The PDK used here is IHP SG13G2 with a modified .lib file: the timing, capacitance and power values were changed, while the .lef, .gds and wire RC files are unchanged. All results below are for the modified .lib, and differ from what the original PDK gives.

## config.mk

```make
export PLATFORM = ihp-sg13g2
export DESIGN_NAME = fetch_unit
export DESIGN_NICKNAME = d
export VERILOG_FILES = /design/src/rtl/fetch_unit.sv
export SDC_FILE = /design/constraint.sdc
export NUM_CORES = 1
export LEC_CHECK = 0
export CORE_ASPECT_RATIO = 1.4
export CORE_MARGIN = 22
export CORE_UTILIZATION = 55
export CTS_BUF_LIST = sg13g2_buf_8
export CTS_CLUSTER_SIZE = 5
export DETAILED_ROUTE_END_ITERATION = 12
export DONT_BUFFER_PORTS = 1
export LIB_FILES = /design/modified/sg13g2_stdcell_typ_1p20V_25C.lib
export PLACE_DENSITY = 0.71
export REMOVE_ABC_BUFFERS = 1
export SKIP_LAST_GASP = 1
export SLEW_MARGIN = 10
export SYNTH_ARGS = -nofsm -noshare
export SYNTH_HDL_FRONTEND = slang
export SYNTH_SLANG_ARGS = --single-unit
```

## constraint.sdc

```tcl
create_clock -name clk -period 7 [get_ports clk]
set_clock_uncertainty 0.1 [all_clocks]
set_input_delay 0 -clock clk [delete_from_list [all_inputs] [get_ports clk]]
set_output_delay 0 -clock clk [all_outputs]
set_load 0.005 [all_outputs]
```

## src/rtl/fetch_unit.sv

```systemverilog
// rtl/fetch_unit.sv - instruction fetch stage with single outstanding request, skid slot and redirect
module fetch_unit #(
    parameter logic [31:0] RESET_PC  = 32'h0000_0000,
    parameter logic [31:0] NOP_INSTR = 32'h0000_0013
) (
    input  logic        clk,
    input  logic        rst,
    output logic        imem_req,
    output logic [31:0] imem_addr,
    input  logic        imem_ready,
    input  logic        imem_rvalid,
    input  logic [31:0] imem_rdata,
    input  logic        stall,
    input  logic        redirect_valid,
    input  logic [31:0] redirect_pc,
    output logic        instr_valid,
    output logic [31:0] instr,
    output logic [31:0] instr_pc,
    output logic [31:0] instr_pc_plus4
);

    typedef enum logic [2:0] {
        BOOT = 3'd0,
        REQ  = 3'd1,
        WAIT = 3'd2,
        HOLD = 3'd3,
        DROP = 3'd4
    } state_t;

    state_t      state;
    state_t      state_n;
    logic [31:0] pc;
    logic [31:0] fetch_pc;
    logic        skid_valid;
    logic [31:0] skid_instr;
    logic [31:0] skid_pc;
    logic        slot_free;
    logic        consumed;
    logic        accept;

    assign slot_free      = !instr_valid || !stall;
    assign consumed       = instr_valid && !stall;
    assign accept         = imem_req && imem_ready;
    assign imem_addr      = pc;
    assign instr_pc_plus4 = instr_pc + 32'd4;

    // State register; reset parks the unit in BOOT so the first request follows a quiet cycle
    always_ff @(posedge clk or posedge rst) begin
        if (rst) begin
            state <= BOOT;
        end else begin
            state <= state_n;
        end
    end

    // Next-state and request decode; redirect overrides the normal transitions
    always_comb begin
        state_n  = state;
        imem_req = 1'b0;
        case (state)
            BOOT: state_n = REQ;
            REQ: begin
                imem_req = 1'b1;
                if (imem_ready) state_n = WAIT;
            end
            WAIT: begin
                if (imem_rvalid) state_n = slot_free ? REQ : HOLD;
            end
            HOLD: begin
                if (!stall) state_n = REQ;
            end
            DROP: begin
                if (imem_rvalid) state_n = REQ;
            end
            default: state_n = BOOT;
        endcase
        if (redirect_valid) begin
            // A response still owed by memory must be swallowed in DROP
            if ((state == REQ && imem_ready) ||
                (state == WAIT && !imem_rvalid) ||
                (state == DROP && !imem_rvalid)) begin
                state_n = DROP;
            end else begin
                state_n = REQ;
            end
        end
    end

    // PC, output slot and skid updates; a stalled slot never changes unless flushed
    always_ff @(posedge clk or posedge rst) begin
        if (rst) begin
            pc          <= RESET_PC;
            fetch_pc    <= RESET_PC;
            instr_valid <= 1'b0;
            instr       <= NOP_INSTR;
            instr_pc    <= 32'd0;
            skid_valid  <= 1'b0;
            skid_instr  <= NOP_INSTR;
            skid_pc     <= 32'd0;
        end else if (redirect_valid) begin
            pc          <= {redirect_pc[31:2], 2'b00};
            instr_valid <= 1'b0;
            instr       <= NOP_INSTR;
            skid_valid  <= 1'b0;
        end else begin
            if (consumed) begin
                instr_valid <= 1'b0;
                instr       <= NOP_INSTR;
            end
            case (state)
                REQ: begin
                    if (accept) fetch_pc <= pc;
                end
                WAIT: begin
                    if (imem_rvalid) begin
                        pc <= pc + 32'd4;
                        if (slot_free) begin
                            instr_valid <= 1'b1;
                            instr       <= imem_rdata;
                            instr_pc    <= fetch_pc;
                        end else begin
                            skid_valid <= 1'b1;
                            skid_instr <= imem_rdata;
                            skid_pc    <= fetch_pc;
                        end
                    end
                end
                HOLD: begin
                    if (!stall && skid_valid) begin
                        instr_valid <= 1'b1;
                        instr       <= skid_instr;
                        instr_pc    <= skid_pc;
                        skid_valid  <= 1'b0;
                    end
                end
                default: ;
            endcase
        end
    end

endmodule

```

## ihp-sg13g2_excerpts/config.mk

```make
# Excerpt of ihp-sg13g2/config.mk
# The design's config.mk overrides what is set with ?=.
export DONT_USE_CELLS += \
sg13g2_lgcp_1 \
sg13g2_sighold \
sg13g2_slgcp_1 \
sg13g2_dfrbp_2
export MIN_ROUTING_LAYER    ?= Metal2
export MAX_ROUTING_LAYER    ?= Metal5
```

## ihp-sg13g2_excerpts/tech.lef

```lef
# Excerpt of ihp-sg13g2/lef/sg13g2_tech.lef
LAYER Metal2
  TYPE ROUTING ;
  DIRECTION VERTICAL ;
  PITCH 0.48 ;
  WIDTH 0.20 ;
END Metal2
LAYER Metal3
  TYPE ROUTING ;
  DIRECTION HORIZONTAL ;
  PITCH 0.42 ;
  WIDTH 0.20 ;
END Metal3
LAYER Metal4
  TYPE ROUTING ;
  DIRECTION VERTICAL ;
  PITCH 0.48 ;
  WIDTH 0.20 ;
END Metal4
LAYER Metal5
  TYPE ROUTING ;
  DIRECTION HORIZONTAL ;
  PITCH 0.42 ;
  WIDTH 0.20 ;
END Metal5
# Excerpt of ihp-sg13g2/lef/sg13g2_stdcell.lef
SITE CoreSite
  CLASS CORE ;
  SIZE 0.48 BY 3.78 ;
END CoreSite
```

## ihp-sg13g2_excerpts/setRC.tcl

```tcl
# Excerpt of ihp-sg13g2/setRC.tcl
# Resistance in kohm and capacitance in pF, per um of wire. Final timing uses extracted values instead.
set_layer_rc -layer Metal2 -resistance 2.53519E-03 -capacitance 1.69121E-04
set_layer_rc -layer Metal3 -resistance 1.54329E-03 -capacitance 1.82832E-04
set_layer_rc -layer Metal4 -resistance 6.31424E-04 -capacitance 1.66454E-04
set_layer_rc -layer Metal5 -resistance 6.84051E-04 -capacitance 8.57431E-05
set_wire_rc -signal -resistance 2.07259E-03 -capacitance 1.73072E-04
set_wire_rc -clock -resistance 2.48603E-03 -capacitance 1.44812E-04
```

## ihp-sg13g2_excerpts/modified/cells.lib

```liberty
/* modified .lib: these are not the original PDK's values */
/* Excerpt of the modified library that the flow read. It holds, for a selection of cell families,
   the type with the most total area after synthesis of the first run. Some cells of the worst setup
   path after synthesis of the first run are included. Some of that path's arcs have their delay
   table, with only the index points near the path's slews and loads. Where several tables fit an
   arc's edges, the slowest sets its delay; tables that set no delay on this path are left out. The
   other tables are samples, cut to their first index points. Everything else is left out. */
/* /design/modified/sg13g2_stdcell_typ_1p20V_25C.lib (modified) */
library (sg13g2_stdcell_typ_1p20V_25C) {
  delay_model : table_lookup;
  capacitive_load_unit (1,pf);
  leakage_power_unit : "1pW";
  time_unit : "1ns";
  voltage_unit : "1V";
  nom_voltage : 1.2;
  power_lut_template (POWER_7x7ds1) {
    variable_1 : input_transition_time;
    variable_2 : total_output_net_capacitance;
  }
  lu_table_template (TIMING_DELAY_7x7ds1) {
    variable_1 : input_net_transition;
    variable_2 : total_output_net_capacitance;
  }
  power_lut_template (passive_POWER_7x1ds1) {
    variable_1 : input_transition_time;
  }
  cell (sg13g2_a21oi_1) {
    area : 9.072;
    cell_leakage_power : 247.27;
    pin (Y) {
      direction : "output";
      function : "!((A1*A2)+B1)";
      timing () {
        related_pin : "A1";
        timing_sense : negative_unate;
        timing_type : combinational;
        cell_rise (TIMING_DELAY_7x7ds1) {
          index_1 ("0.0186, 0.0966");
          index_2 ("0.001, 0.0234");
          values ( \
            "0.0314298, 0.119731", \
            "0.048674, 0.141479" \
          );
        }
      }
    }
    pin (A1) {
      direction : "input";
      capacitance : 0.00434004;
    }
    pin (A2) {
      direction : "input";
      capacitance : 0.00439127;
    }
    pin (B1) {
      direction : "input";
      capacitance : 0.00414474;
    }
  }
  cell (sg13g2_and2_1) {
    area : 9.072;
    cell_leakage_power : 333.016;
    pin (X) {
      direction : "output";
      function : "(A*B)";
      timing () {
        related_pin : "A";
        timing_sense : positive_unate;
        timing_type : combinational;
        cell_rise (TIMING_DELAY_7x7ds1) {
          index_1 ("0.0186, 0.0966");
          index_2 ("0.001, 0.0234");
          values ( \
            "0.0470712, 0.0959082", \
            "0.0699259, 0.119454" \
          );
        }
      }
    }
    pin (A) {
      direction : "input";
      capacitance : 0.00358501;
    }
    pin (B) {
      direction : "input";
      capacitance : 0.00357593;
    }
  }
  cell (sg13g2_buf_1) {
    area : 7.2576;
    cell_leakage_power : 148.928;
    pin (X) {
      direction : "output";
      function : "A";
      timing () {
        related_pin : "A";
        timing_sense : positive_unate;
        timing_type : combinational;
        cell_rise (TIMING_DELAY_7x7ds1) {
          index_1 ("0.0186, 0.0966, 0.174");
          index_2 ("0.0234, 0.039, 0.0648");
          values ( \
            "0.107243, 0.147769, 0.214662", \
            "0.138782, 0.179374, 0.246162", \
            "0.158824, 0.199339, 0.266239" \
          );
        }
      }
    }
    pin (A) {
      direction : "input";
      capacitance : 0.00303294;
    }
  }
  cell (sg13g2_dfrbpq_1) {
    area : 48.9888;
    cell_leakage_power : 719.828;
    pin (Q) {
      direction : "output";
      function : "IQ";
      timing () {
        related_pin : "CLK";
        timing_sense : non_unate;
        timing_type : rising_edge;
        cell_rise (TIMING_DELAY_7x7ds1) {
          index_1 ("0.0186, 0.0966");
          index_2 ("0.001, 0.0234");
          values ( \
            "0.134428, 0.190538", \
            "0.166739, 0.223344" \
          );
        }
      }
    }
    pin (CLK) {
      direction : "input";
      capacitance : 0.00321283;
      internal_power () {
        rise_power (passive_POWER_7x1ds1) {
          index_1 ("0.0186, 0.0966");
          values ( \
            "0.00972118, 0.00938124" \
          );
        }
      }
    }
    pin (D) {
      direction : "input";
      capacitance : 0.00164676;
    }
    pin (RESET_B) {
      direction : "input";
      capacitance : 0.00590053;
    }
    ff (IQ,IQN) {
      clear : "RESET_B'";
      clocked_on : "CLK";
      next_state : "D";
    }
  }
  cell (sg13g2_inv_1) {
    area : 5.4432;
    cell_leakage_power : 77.4939;
    pin (Y) {
      direction : "output";
      function : "!(A)";
      timing () {
        related_pin : "A";
        timing_sense : negative_unate;
        timing_type : combinational;
        cell_rise (TIMING_DELAY_7x7ds1) {
          index_1 ("0.0186, 0.0966, 0.174");
          index_2 ("0.001, 0.0234");
          values ( \
            "0.0152179, 0.0628237", \
            "0.0294767, 0.0942605", \
            "0.0365999, 0.119162" \
          );
        }
      }
    }
    pin (A) {
      direction : "input";
      capacitance : 0.00335492;
    }
  }
  cell (sg13g2_mux2_1) {
    area : 18.144;
    cell_leakage_power : 317.777;
    pin (X) {
      direction : "output";
      function : "(!S*A0)+(S*A1)";
      timing () {
        related_pin : "S";
        timing_sense : negative_unate;
        timing_type : combinational;
        when : "(A0 * !A1)";
        cell_fall (TIMING_DELAY_7x7ds1) {
          index_1 ("0.174, 0.3294, 0.6408");
          index_2 ("0.001, 0.0234");
          values ( \
            "0.193266, 0.259153", \
            "0.223782, 0.289763", \
            "0.268417, 0.334422" \
          );
        }
      }
      internal_power () {
        related_pin : "S";
        rise_power (POWER_7x7ds1) {
          index_1 ("0.0186, 0.0966, 0.174");
          index_2 ("0.001, 0.0234");
          values ( \
            "0.00508299, 0.00529613", \
            "0.00503184, 0.00523417", \
            "0.00501437, 0.00517705" \
          );
        }
      }
    }
    pin (A0) {
      direction : "input";
      capacitance : 0.00322544;
    }
    pin (A1) {
      direction : "input";
      capacitance : 0.00334615;
    }
    pin (S) {
      direction : "input";
      capacitance : 0.00585836;
    }
  }
  cell (sg13g2_nand2_1) {
    area : 7.2576;
    cell_leakage_power : 103.182;
    pin (Y) {
      direction : "output";
      function : "!(A*B)";
      timing () {
        related_pin : "B";
        timing_sense : negative_unate;
        timing_type : combinational;
        cell_rise (TIMING_DELAY_7x7ds1) {
          index_1 ("0.0186, 0.0966");
          index_2 ("0.001, 0.0234, 0.039");
          values ( \
            "0.0280678, 0.0956512, 0.141548", \
            "0.0553708, 0.141481, 0.188694" \
          );
        }
      }
      internal_power () {
        related_pin : "B";
        rise_power (POWER_7x7ds1) {
          index_1 ("0.0186, 0.0966");
          index_2 ("0.001, 0.0234, 0.039");
          values ( \
            "0.00101662, 0.00109351, 0.00108065", \
            "0.000937114, 0.00102257, 0.00102527" \
          );
        }
      }
    }
    pin (A) {
      direction : "input";
      capacitance : 0.00375171;
    }
    pin (B) {
      direction : "input";
      capacitance : 0.00387156;
    }
  }
  cell (sg13g2_nor2_1) {
    area : 7.2576;
    cell_leakage_power : 215.601;
    pin (Y) {
      direction : "output";
      function : "!(A+B)";
    }
    pin (A) {
      direction : "input";
      capacitance : 0.00413532;
    }
    pin (B) {
      direction : "input";
      capacitance : 0.00396992;
    }
  }
  cell (sg13g2_nor4_1) {
    area : 10.8864;
    pin (Y) {
      direction : "output";
      function : "!(A+B+C+D)";
      timing () {
        related_pin : "A";
        timing_sense : negative_unate;
        timing_type : combinational;
        cell_rise (TIMING_DELAY_7x7ds1) {
          index_1 ("0.0966, 0.174");
          index_2 ("0.001, 0.0234");
          values ( \
            "0.136926, 0.396413", \
            "0.153272, 0.415143" \
          );
        }
      }
    }
    pin (A) {
      direction : "input";
      capacitance : 0.00406198;
    }
    pin (B) {
      direction : "input";
      capacitance : 0.00408408;
    }
    pin (C) {
      direction : "input";
      capacitance : 0.00404237;
    }
    pin (D) {
      direction : "input";
      capacitance : 0.00385232;
    }
  }
  cell (sg13g2_o21ai_1) {
    area : 9.072;
    cell_leakage_power : 217.821;
    pin (Y) {
      direction : "output";
      function : "!((A1+A2)*B1)";
      timing () {
        related_pin : "A1";
        timing_sense : negative_unate;
        timing_type : combinational;
        cell_rise (TIMING_DELAY_7x7ds1) {
          index_1 ("0.0186, 0.0966, 0.174");
          index_2 ("0.001, 0.0234");
          values ( \
            "0.0501311, 0.16772", \
            "0.0715112, 0.192024", \
            "0.085413, 0.212824" \
          );
        }
      }
    }
    pin (A1) {
      direction : "input";
      capacitance : 0.00333783;
    }
    pin (A2) {
      direction : "input";
      capacitance : 0.00330719;
    }
    pin (B1) {
      direction : "input";
      capacitance : 0.00317753;
    }
  }
  cell (sg13g2_or2_1) {
    area : 9.072;
    cell_leakage_power : 166.598;
    pin (X) {
      direction : "output";
      function : "(A+B)";
      timing () {
        related_pin : "A";
        timing_sense : positive_unate;
        timing_type : combinational;
        cell_rise (TIMING_DELAY_7x7ds1) {
          index_1 ("0.0186, 0.0966, 0.174");
          index_2 ("0.001, 0.0234, 0.039");
          values ( \
            "0.0620034, 0.134575, 0.182351", \
            "0.102883, 0.176031, 0.223865", \
            "0.129247, 0.20335, 0.25114" \
          );
        }
      }
    }
    pin (A) {
      direction : "input";
      capacitance : 0.00269094;
    }
    pin (B) {
      direction : "input";
      capacitance : 0.00250386;
    }
  }
  cell (sg13g2_tielo) {
    area : 7.2576;
    cell_leakage_power : 108.176;
    pin (L_LO) {
      direction : "output";
      function : "0";
    }
  }
  cell (sg13g2_xnor2_1) {
    area : 14.5152;
    cell_leakage_power : 278.517;
    pin (Y) {
      direction : "output";
      function : "!(A^B)";
      timing () {
        related_pin : "A";
        timing_sense : non_unate;
        timing_type : combinational;
        cell_rise (TIMING_DELAY_7x7ds1) {
          index_1 ("0.0186, 0.0966");
          index_2 ("0.001, 0.0234, 0.039");
          values ( \
            "0.0592917, 0.203192, 0.301218", \
            "0.0893122, 0.238255, 0.336678" \
          );
        }
      }
    }
    pin (A) {
      direction : "input";
      capacitance : 0.00742076;
    }
    pin (B) {
      direction : "input";
      capacitance : 0.00671657;
    }
  }
}
```

Results with the modified .lib:
Use of the excerpt's cells after synthesis of the first run:

Instances and area
* dfrbpq_1: count 189, area of all instances 9258.9 sq um
* mux2_1: count 150, area of all instances 2721.6 sq um
* nand2_1: count 75, area of all instances 544.3 sq um
* o21ai_1: count 57, area of all instances 517.1 sq um
* xnor2_1: count 29, area of all instances 420.9 sq um
* a21oi_1: count 38, area of all instances 344.7 sq um
* buf_1: count 43, area of all instances 312.1 sq um
* and2_1: count 28, area of all instances 254.0 sq um
* nor2_1: count 23, area of all instances 166.9 sq um
* inv_1: count 15, area of all instances 81.6 sq um
* nor4_1: count 5, area of all instances 54.4 sq um
* or2_1: count 3, area of all instances 27.2 sq um
* tielo: count 1, area of all instances 7.3 sq um
* other types (19): count 172, area of all instances 2044.4 sq um
* total: count 828, area of all instances 16755.5 sq um

Cell delays on the worst setup path before layout of the first run:

No wires, ideal clock.

* path kind: register to register
* launch clock arrival: 0.0000 ns

Arc by arc
* dfrbpq_1: pins CLK -> Q, transitions rise -> rise, input slew 0.0000 ns, fanout 5, load capacitance 0.0232 pF, cell delay 0.1824 ns
* and2_1: pins A -> X, transitions rise -> rise, input slew 0.0882 ns, fanout 1, load capacitance 0.0031 pF, cell delay 0.0720 ns
* buf_1: pins A -> X, transitions rise -> rise, input slew 0.0206 ns, fanout 6, load capacitance 0.0238 pF, cell delay 0.1092 ns
* nand4_1: pins C -> Y, transitions rise -> fall, input slew 0.0980 ns, fanout 1, load capacitance 0.0030 pF, cell delay 0.1287 ns
* buf_1: pins A -> X, transitions fall -> fall, input slew 0.0882 ns, fanout 8, load capacitance 0.0328 pF, cell delay 0.1482 ns
* nor4_1: pins A -> Y, transitions fall -> rise, input slew 0.1005 ns, fanout 2, load capacitance 0.0127 pF, cell delay 0.2728 ns
* mux2_1: pins S -> X, transitions rise -> fall, input slew 0.2647 ns, fanout 1, load capacitance 0.0037 pF, cell delay 0.2191 ns
* nand2_1: pins B -> Y, transitions fall -> rise, input slew 0.0382 ns, fanout 1, load capacitance 0.0016 pF, cell delay 0.0370 ns

* arrival: 1.1694 ns
* required time: 6.7990 ns
* setup slack: 5.6296 ns

Results with the modified .lib:
==> results of run 1 <==
==> how the worst max path moves through the flow <==
stage | from | endpoint | slack, ns | depth (start not counted)
finish | state[1] | instr_pc[27] | 4.26 | 9
global placement | state[1] | instr_pc[25] | 4.29 | 9
CTS | state[1] | instr_pc[27] | 4.20 | 9
floorplan | state[1] | instr_pc[3] | 3.44 | 5
detailed placement | state[1] | instr_pc[27] | 4.20 | 9
global route | state[1] | instr_pc[27] | 4.02 | 9
==> sequential cells by signal, indices dropped and copies added, names as in the netlist <==
signal	count
fetch_pc	30
imem_addr	30
instr	32
instr_pc	30
instr_valid	1
skid_instr	32
skid_pc	30
skid_valid	1
state	3
==> power by group <==
| group | total, mW | internal, mW | switching, mW |
|---|---|---|---|
| registers | 1.72 | 1.54 | 0.181 |
| logic | 0.390 | 0.180 | 0.210 |
| clock network | 0.724 | 0.376 | 0.347 |
| total | 2.83 | 2.10 | 0.738 |
==> cells by family (layout without fill, tap and decap cells) <==
| kind of cell | after synthesis | in the layout |
|---|---|---|
| other cells | 1 | 6 |
| mux | 151 | 151 |
| xor+xnor | 57 | 57 |
| simple gates | 220 | 220 |
| flops | 189 | 189 |
| buf+inv | 78 | 274 |
| compound gates | 132 | 132 |
==> metrics by stage <==
stage / hold WS (ns) / area (um2) / setup WS (ns) / util [%] / instances
final: 0.02111 / 20110 / 4.264 / 66.84 / 1029
after global routing: 0.02062 / 20110 / 4.021 / 66.84 / 1029
after CTS: 0.004442 / 20080 / 4.200 / 66.75 / 1025
after detailed placement: -0.04019 / 16830 / 4.205 / 55.95 / 846
after global placement: -0.04094 / 16830 / 4.288 / 55.95 / 846
after floorplan: -0.05839 / 16280 / 3.438 / - / 770
==> placed cells by master, fill, tap and decap left out, types with 4 or more instances in the layout <==
master / count
mux2_1: 150
buf_1: 80
nor3_1: 8
a22oi_1: 12
dfrbpq_1: 189
nand3b_1: 13
dlygate4sd3_1: 127
o21ai_1: 57
a21oi_1: 38
a21o_1: 21
nand4_1: 22
tielo: 6
buf_8: 49
inv_1: 18
xnor2_1: 29
and4_1: 8
xor2_1: 28
and2_1: 28
nor4_1: 5
nor3_2: 4
nor2_1: 23
nand3_1: 20
nand2b_1: 4
nand2_1: 75
a221oi_1: 4
==> metal layers <==
layer | global-route usage, % | vias to the layer above | share of wire, %
Metal5 | 0 | - | 0.033
Metal4 | 0.7326 | 4 | 4.3
Metal3 | 14.46 | 255 | 42
Metal2 | 27.28 | 3456 | 54
Metal1 | - | 3450 | -
==> cell type report <==
type / count / area [um2]
Sequential cell: 189 / 9259
Inverter: 15 / 81.65
Fill cell: 1320 / 9974
Clock inverter: 3 / 16.33
Tie cell: 6 / 43.55
Clock buffer: 49 / 1156
Multi-Input combinational cell: 560 / 6895
Timing Repair Buffer: 207 / 2654
==> worst max-delay path: stages, from the launching register on <==
cell and delay (ns):
dfrbpq_1 0.23, nand3b_1 0.49, or2_1 0.33, a21oi_1 0.19, nand2_1 0.38, buf_1 0.21
buf_1 0.16, buf_1 0.16, buf_1 0.19, mux2_1 0.17
==> repair_timing <==
action                    in CTS  in global routing
hold endpoints to repair     116                  0
hold buffers                 127                  0
gates resized for setup        0                  0
==> results_dict.tcl, run 1 <==
set metrics [dict create \
    finalCritPeriodShare_pct 39.09 \
    ctsLongestPathBuffers 3 \
    tap_cells 0 \
    cts_tree "done" \
    ir_worst_vdd_mv 1.564 \
    hold_path_class "in -> reg" \
    synthMuxAreaShare_pct 16.36 \
    period_needed_ns 2.736 \
    drv_fanout 1 \
    dp_hpwl_um 26050 \
    synth_comb_area_leader "multiplexers" \
    status "finished with violations" \
    slew_viol_final 0 \
    grt_pass1_wl_um 55430 \
    startpoint_type "flip-flop" \
    whs_endpoint "imem_addr[30]" \
    p_per_area_nw_per_um2 141.0 \
    fmax_mhz 365.5 \
    synthXorXnorAreaFrac_pct 4.938 \
    maxCapViolations 0 \
    top_level_ports 200 \
    required_ns 7.10 \
    syn_inst 828 \
    synth-simple-area-share_pct 11.99 \
    drtIter0Drc 397 \
    cts_buffers 49 \
    synthTopCellsByCount "189 x dfrbpq_1, 150 x mux2_1, 75 x nand2_1" \
    htree_levels 5 \
    start_util_pct 55.71 \
    violations "fanout limit" \
    yosysSeqAreaShare_pct 55.26 \
    crit_type "reg -> reg" \
    max_slew_margin_pct 71.32 \
    ant_nets 0 \
    crit_arrival_ns 2.84 \
    synth_top_area_cell "dfrbpq_1" \
    dieArea_um2 47980 \
    grt_max_degree 60 \
    core_um2 30080 \
    wl_per_cell_um 35.74 \
    routed_via_density 6.963 \
    post-cts-setup-buffers 0 \
    path_clk_slew_ns 0.03 \
    min_from "redirect_valid" \
    grt_pass1_vias 7121 \
    synth_cell_types 32 \
    grt_use_total_pct 10.22 \
    grt_overflow_total 0 \
    metal3_length_um 15360 \
    synth_seq_cells 189 \
    antenna_found_initial 0 \
    drt-total-wl_um 36770 \
    setup-tns-final_ns 0 \
    worst_pin_slew_ns 0.7190 \
    syn_area_per_cell_um2 20.24 \
    min_path_cells 2 \
    vias 7165 \
    syn_to_final_growth_pct 19.99 \
    drc 0 \
    die_w_um 191.5 \
    setup_viol 0 \
    cp-end-kind "flip-flop" \
    rr_startpoint "state[1]" \
    p_total_mw 2.835 \
    r2r_end "instr_pc[27]" \
    clock_latency_ns 0.31 \
    antenna_cells 0 \
    synthTopCellsByArea "dfrbpq_1 55%, mux2_1 16%, nand2_1 3.2%, o21ai_1 3.1%, xnor2_1 2.5%" \
    drive_gt1_share_pct 5.442 \
    globalplace.congestion 0.5706 \
    first_pass_iters 5 \
    yosysWarnings 1 \
    final_nets 1098 \
    reg2regPathDepth 9 \
    rrSetupSlack_ns 4.26 \
    synth_compound_area_share_pct 7.859 \
    drt-metal2-wl_um 19810 \
    portBuffers 0 \
    wl_metal4_um 1588 \
    synth_top_cell_area_share_pct 55.26 \
    cts.sinks 189 \
    netlist_area_um2 16760 \
    cp_max_fo 8 \
    total_leakage_power_nw 1351 \
    cts-root-buf "buf_8" \
    synth_flop_cell "dfrbpq_1" \
    yosysMostFrequentCell "dfrbpq_1" \
    rows 54 \
    rsz0062_at_grt "false" \
    hold_viol 0 \
    dieHeight_um 250.5 \
]
(Power assumes the default switching activity.)
==> run 2, diff against run 1 <==
--- a/config.mk
+++ b/config.mk
@@ -5,6 +5,7 @@
 export SDC_FILE = /design/constraint.sdc
 export NUM_CORES = 1
 export LEC_CHECK = 0
+export ABC_AREA = 1
 export CORE_ASPECT_RATIO = 1.4
 export CORE_MARGIN = 22
 export CORE_UTILIZATION = 55
@@ -13,7 +14,7 @@
 export DETAILED_ROUTE_END_ITERATION = 12
 export DONT_BUFFER_PORTS = 1
 export LIB_FILES = /design/modified/sg13g2_stdcell_typ_1p20V_25C.lib
-export PLACE_DENSITY = 0.71
+export PLACE_DENSITY = 0.74
 export REMOVE_ABC_BUFFERS = 1
 export SKIP_LAST_GASP = 1
 export SLEW_MARGIN = 10
==> constraint.sdc (replaced) <==
create_clock -name clk -period 2.5 [get_ports clk]
set_clock_uncertainty 0.1 [all_clocks]
set_input_delay 0 -clock clk [delete_from_list [all_inputs] [get_ports clk]]
set_output_delay 0 -clock clk [all_outputs]
set_load 0.005 [all_outputs]
Results with the modified .lib:
==> run 2 against run 1 <==
  * The run still ends with fanout limit unresolved
  * Sequential power grew to 2.8 times the previous value
  * Critical path type is now reg -> out
  * Clock power grew to 2.8 times the previous value
  * Largest cell class unchanged
  * Synthesized cell count rose by 32%
  * Largest power group unchanged
==> results_dict.tcl, run 2 <==
set metrics [dict create \
    rows 54 \
    synth_top_cell_area_share_pct 55.01 \
    crit_arrival_ns 2.24 \
    metal3_length_um 16140 \
    synth_compound_area_share_pct 19.03 \
    dieHeight_um 251.0 \
    cpMaxStageDelayCell "dfrbpq_2" \
    drv_fanout 1 \
    grt_pass1_vias 7922 \
    total_leakage_power_nw 1350 \
    cts_buffers 49 \
    fmax_mhz 427.7 \
    syn_to_final_growth_pct 19.92 \
    final_cell_mix "198 x a21oi_1, 187 x dfrbpq_1, 168 x nor2_1" \
    htree_levels 5 \
    synth_flop_cell "dfrbpq_1" \
    cp_max_fo 5 \
    dp_hpwl_um 26700 \
    rsz0062_at_grt "true" \
    maxCapViolations 0 \
    grt_use_total_pct 10.44 \
    routed_via_density 6.292 \
    cts.sinks 189 \
    final_common_cell "a21oi_1" \
    drtIter0Drc 481 \
    synthTopCellsByCount "198 x a21oi_1, 189 x dfrbpq_1, 169 x nor2_1" \
    reg2regPathDepth 14 \
    ctsLongestPathBuffers 3 \
    vias 8224 \
    drt-total-wl_um 38500 \
    clock_latency_ns 0.31 \
    dieArea_um2 48150 \
    grt_overflow_total 0 \
    startpoint_type "flip-flop" \
    core_um2 30080 \
    p_int_mw 5.986 \
    syn_inst 1089 \
    grt_max_degree 54 \
    synthTopCellsByArea "dfrbpq_1 55%, a21oi_1 11%, nor2_1 7.3%, nand2_1 4.8%, inv_1 4.4%" \
    crit_type "reg -> out" \
    required_ns 2.40 \
    crit_chain "and2_2 -> nand2_2 -> nor2b_2 -> nand2_2 -> nor2b_2 -> and4_2 -> and4_2 -> and4_2 -> and4_2 -> and4_2 -> nand2_2 -> nor2b_2 -> and3_2 -> and3_2 -> nand3_1 -> nand2_1" \
    wl_metal4_um 1701 \
    fin_util_pct 67.11 \
    min_path_cells 3 \
    finalCritPeriodShare_pct 93.53 \
    synth_seq_cells 189 \
    antenna_cells 0 \
    comb_power_share_pct 18.6 \
    ir_worst_vdd_mv 7.201 \
    ant_nets 0 \
    netlist_area_um2 16830 \
    cts-root-buf "buf_8" \
    path_clk_slew_ns 0.03 \
    cts_tree "done" \
    final_nets 1376 \
    hold_path_class "in -> reg" \
    top_level_ports 200 \
    grt_pass1_wl_um 57100 \
    synth_cell_types 32 \
    hold_viol 0 \
    status "finished with violations" \
    tap_cells 0 \
    drive_gt1_share_pct 5.968 \
    die_w_um 191.9 \
    start_util_pct 55.96 \
    cpMostUsedCell "and4_2" \
    drt-metal2-wl_um 20660 \
    seqPwrFrac_pct 57.5 \
    worst_pin_slew_ns 0.4481 \
    setup_viol 0 \
    wl_per_cell_um 29.46 \
    dp_cells 1133 \
    period_needed_ns 2.338 \
    yosysMostFrequentCell "a21oi_1" \
    setup-tns-final_ns 0 \
    yosysWarnings 1 \
    syn_area_per_cell_um2 15.46 \
    cp_slowest_stage_delay_ns 0.19 \
    p_sw_mw 2.501 \
    yosysSeqAreaShare_pct 55.01 \
    post_dp_cell_area_um2 17160 \
    p_per_area_nw_per_um2 420.5 \
    violations "fanout limit" \
    first_pass_iters 4 \
    pre_cts_ws_ns 0.3385 \
    synth_top_area_cell "dfrbpq_1" \
    p_clk_share_pct 23.9 \
    drc 0 \
    synthXorXnorAreaFrac_pct 1.380 \
    synthMuxAreaShare_pct 1.078 \
    switching_share_pct 29.46 \
    portBuffers 0 \
    synth-simple-area-share_pct 15.72 \
    top_regs "instr: 32 flops, skid_instr: 32 flops" \
    cp-end-kind "output pin" \
    antenna_found_initial 0 \
    max_slew_margin_pct 82.13 \
    layout_setup_ws_ns 0.1617 \
    synth_comb_area_leader "compound AO/OA/AOI/OAI gates" \
    fin_cells 1307 \
    slew_viol_final 0 \
    globalplace.congestion 0.5486 \
    stdcell_area_um2 20190 \
]
run 2: changes by cell type after synthesis, sizes merged, moves of 23 or more:
cell,previous run,this run
a22oi,12,37
mux2,151,10
xor2,28,5
nor2,23,171
a21oi,38,198
nand2,75,114
inv,15,135
run 2: per-stage QoR:
step / total power, mW / hold slack [ns]
3_5_place_dp: 6.354 / -0.04115
6_report: 8.489 / 0.05550
3_3_place_gp: 6.294 / -0.04269
5_1_grt: 8.898 / 0.02637
4_1_cts: 8.499 / 0.02268
2_1_floorplan: 5.891 / -0.05839
run 2: cell families after synthesis:
group / count (synthesis)
AO/OA/AOI/OAI: 332
XOR/XNOR: 16
buffers and inverters: 206
flip-flops: 189
multiplexers: 10
other: 1
AND/OR/NAND/NOR: 335
run 2: power groups by stage:
stage | combinational [mW] | clock [mW] | sequential (mW)
after global routing | 1.79 | 2.16 | 4.95
final | 1.58 | 2.03 | 4.88
after CTS | 1.57 | 2.04 | 4.89
after detailed placement | 1.44 | 0 | 4.92
after floorplan | 1.07 | 0 | 4.82
after global placement | 1.39 | 0 | 4.90
run 2: final timing paths:
check | slack, ns | endpoint | start
setup / recovery | 0.16 | instr_pc_plus4[31] | instr_pc[2]
hold / removal | 0.06 | instr[2] | imem_rdata[2]
setup reg to reg | 0.20 | instr[27] | state[1]
hold reg to reg | 0.15 | skid_pc[8] | fetch_pc[8]
max in group asynchronous | 1.37 | instr[6] | rst
min in group asynchronous | 0.36 | imem_addr[12] | rst
run 2: metal layers:
metal | share of wire (%) | vias up | global-route usage [%]
Metal4 | 4.4 | 0 | 0.2996
Metal3 | 42 | 280 | 15.14
Metal1 | - | 4162 | -
Metal2 | 54 | 3782 | 27.86
Metal5 | 0 | - | 0
run 2: cell type report:
type,count,area [um2]
Fill cell,1389,9894
Sequential cell,189,9263
Multi-Input combinational cell,693,6271
Timing Repair Buffer,232,2702
Clock buffer,49,1156
Inverter,135,734.8
Tie cell,6,43.55
Clock inverter,3,16.33
run 2: what timing repair did:
| action | 4_1_cts | 5_1_grt |
|---|---|---|
| gates resized for setup | 0 | 4 |
| endpoints found under the setup margin | 0 | 8 |
| endpoints found under the hold margin | 107 | 0 |
| hold buffers | 105 | 0 |
| setup buffers | 0 | 9 |
run 2: worst max-delay path, delay by kind of cell, from the launching register on:
kind,cells,cell delay (ns)
DFF,1,0.19
and+or+nand+nor,16,1.76
==> run 3, diff against run 2 <==
--- a/config.mk
+++ b/config.mk
@@ -14,7 +14,7 @@
 export DETAILED_ROUTE_END_ITERATION = 12
 export DONT_BUFFER_PORTS = 1
 export LIB_FILES = /design/modified/sg13g2_stdcell_typ_1p20V_25C.lib
-export PLACE_DENSITY = 0.74
+export PLACE_DENSITY = 0.71
 export REMOVE_ABC_BUFFERS = 1
 export SKIP_LAST_GASP = 1
 export SLEW_MARGIN = 10
==> constraint.sdc (replaced) <==
create_clock -name clk -period 2.8 [get_ports clk]
set_clock_uncertainty 0.1 [all_clocks]
set_input_delay 0 -clock clk [delete_from_list [all_inputs] [get_ports clk]]
set_output_delay 0 -clock clk [all_outputs]
set_load 0.005 [all_outputs]
Results with the modified .lib:
==> run 3 against run 2 <==
  * Clock power down 10%
  * Power fell by 11%
  * The flow finishes with violations (hold timing, fanout limit)
  * Largest cell class unchanged
  * Flip-flop and latch count stayed put
  * Critical path type is now reg -> reg
  * Design area is essentially flat
==> results_dict.tcl, run 3 (synthesized netlist as in run 2, its figures left out) <==
set metrics [dict create \
    period_needed_ns 2.495 \
    final_cell_mix "198 x a21oi_1, 189 x dfrbpq_1, 169 x nor2_1" \
    post_dp_cell_area_um2 17120 \
    dp_hpwl_um 26550 \
    grt_overflow_total 0 \
    post-cts-setup-buffers 0 \
    startpoint_type "flip-flop" \
    top_regs "instr: 32 flops, skid_instr: 32 flops" \
    cts.sinks 189 \
    ant_nets 0 \
    die_w_um 191.9 \
    violations "hold timing, fanout limit" \
    hold_path_class "in -> reg" \
    finalCritPeriodShare_pct 89.10 \
    syn_to_final_growth_pct 19.91 \
    drive_gt1_share_pct 5.513 \
    fmax_mhz 400.8 \
    drc 0 \
    rows 54 \
    cts_tree "done" \
    multiInputGateArea_um2 6263 \
    metal3_length_um 16020 \
    pre_cts_ws_ns 0.5179 \
    wl_metal4_um 1594 \
    grt_pass1_vias 8026 \
    drv_fanout 1 \
    grt_pass1_wl_um 57160 \
    drt-metal2-wl_um 20110 \
    routed_via_density 6.276 \
    p_per_area_nw_per_um2 375.6 \
    required_ns 2.91 \
    wl_per_cell_um 28.89 \
    ctsLongestPathBuffers 3 \
    final_nets 1375 \
    first_pass_iters 4 \
    layout_setup_ws_ns 0.3051 \
    max_slew_margin_pct 80.40 \
    final_common_cell "a21oi_1" \
    crit_arrival_ns 2.61 \
    worst_pin_slew_ns 0.4915 \
    portBuffers 0 \
    ir_worst_vdd_mv 4.649 \
    status "finished with violations" \
    maxCapViolations 0 \
    grt_max_degree 47 \
    antenna_cells 0 \
    clock_latency_ns 0.31 \
    slew_viol_final 0 \
    path_clk_slew_ns 0.03 \
    fin_util_pct 67.10 \
    vias 8197 \
    cp-end-kind "flip-flop" \
    n_fill_cell 1422 \
    dieArea_um2 48150 \
    antenna_found_initial 0 \
    cts_buffers 49 \
    cts-root-buf "buf_8" \
    drtIter0Drc 555 \
    dieHeight_um 251.0 \
    setup_viol 0 \
    globalplace.congestion 0.5382 \
    htree_levels 5 \
    rsz0062_at_grt "false" \
    start_util_pct 55.96 \
    stdcell_area_um2 20180 \
    top_level_ports 200 \
    grt_use_total_pct 10.40 \
    holdWs_ns -0.02586 \
    drt-total-wl_um 37730 \
    ff_latch_area_um2 9259 \
    core_um2 30080 \
    hold_viol 7 \
    crit_type "reg -> reg" \
    cp_max_fo 8 \
    tap_cells 0 \
    total_leakage_power_nw 1336 \
]
-- run 3: power by group --
part	total [mW]	switching (mW)	internal, mW
sequential	4.36	0.403	3.95
clock	1.82	0.877	0.940
combinational	1.41	0.946	0.460
-- run 3: timing repair --
action | 4_1_cts | 5_1_grt
endpoints found under the hold margin | 104 | 0
hold buffers | 112 | 0
endpoints found under the setup margin | 0 | 0
gates resized for setup | 0 | 0
-- run 3: critical path, cell delays in order (launching register included) --
cell and delay, ns:
dfrbpq_1 0.17, inv_1 0.04, nor2_1 0.13, inv_1 0.06
nor2_1 0.21, inv_1 0.09, nor2_2 0.07, inv_1 0.08
nor2_2 0.19, inv_1 0.16, nor2_1 0.21, buf_2 0.19
buf_1 0.13, buf_1 0.17, a21oi_1 0.06, dlygate4sd3_1 0.35
-- run 3: final timing paths --
kind | to | depth (start not counted) | start | slack [ns]
worst max-delay path | skid_instr[1] | 15 | state[1] | 0.31
worst min-delay path | fetch_pc[4] | 4 | redirect_valid | -0.03
min in group asynchronous | instr[18] | 2 | rst | 0.21
worst min register to register | skid_pc[16] | 2 | fetch_pc[16] | 0.15
max in group asynchronous | instr_pc[24] | 6 | rst | 1.44
worst max register to register | skid_instr[1] | 15 | state[1] | 0.31
-- run 3: cell type report --
cell class | instances | share of cell area, %
inverter | 135 | 3.641
clock inverter | 3 | 0.08091
tie | 6 | 0.2157
clock buffer | 49 | 5.726
multi-input combinational | 693 | 31.03
sequential | 189 | 45.87
timing repair buffer | 231 | 13.43
-- run 3: per-layer routing --
layer   vias to the layer above  share of wire, %  global-route usage (%)
Metal5                        -                 0                       0
Metal3                      259                42                   15.42
Metal1                     4153                 -                       -
Metal2                     3785                53                   27.49
Metal4                        0               4.2                  0.1124
-- run 3: metrics by stage --
stage | setup TNS [ns] | power [mW] | std cells
4_1_cts | 0 | 7.595 | 1297
2_1_floorplan | -186.32 | 5.260 | 1023
5_1_grt | 0 | 7.962 | 1306
3_5_place_dp | 0 | 5.671 | 1133
6_report | 0 | 7.580 | 1306
3_3_place_gp | 0 | 5.625 | 1133
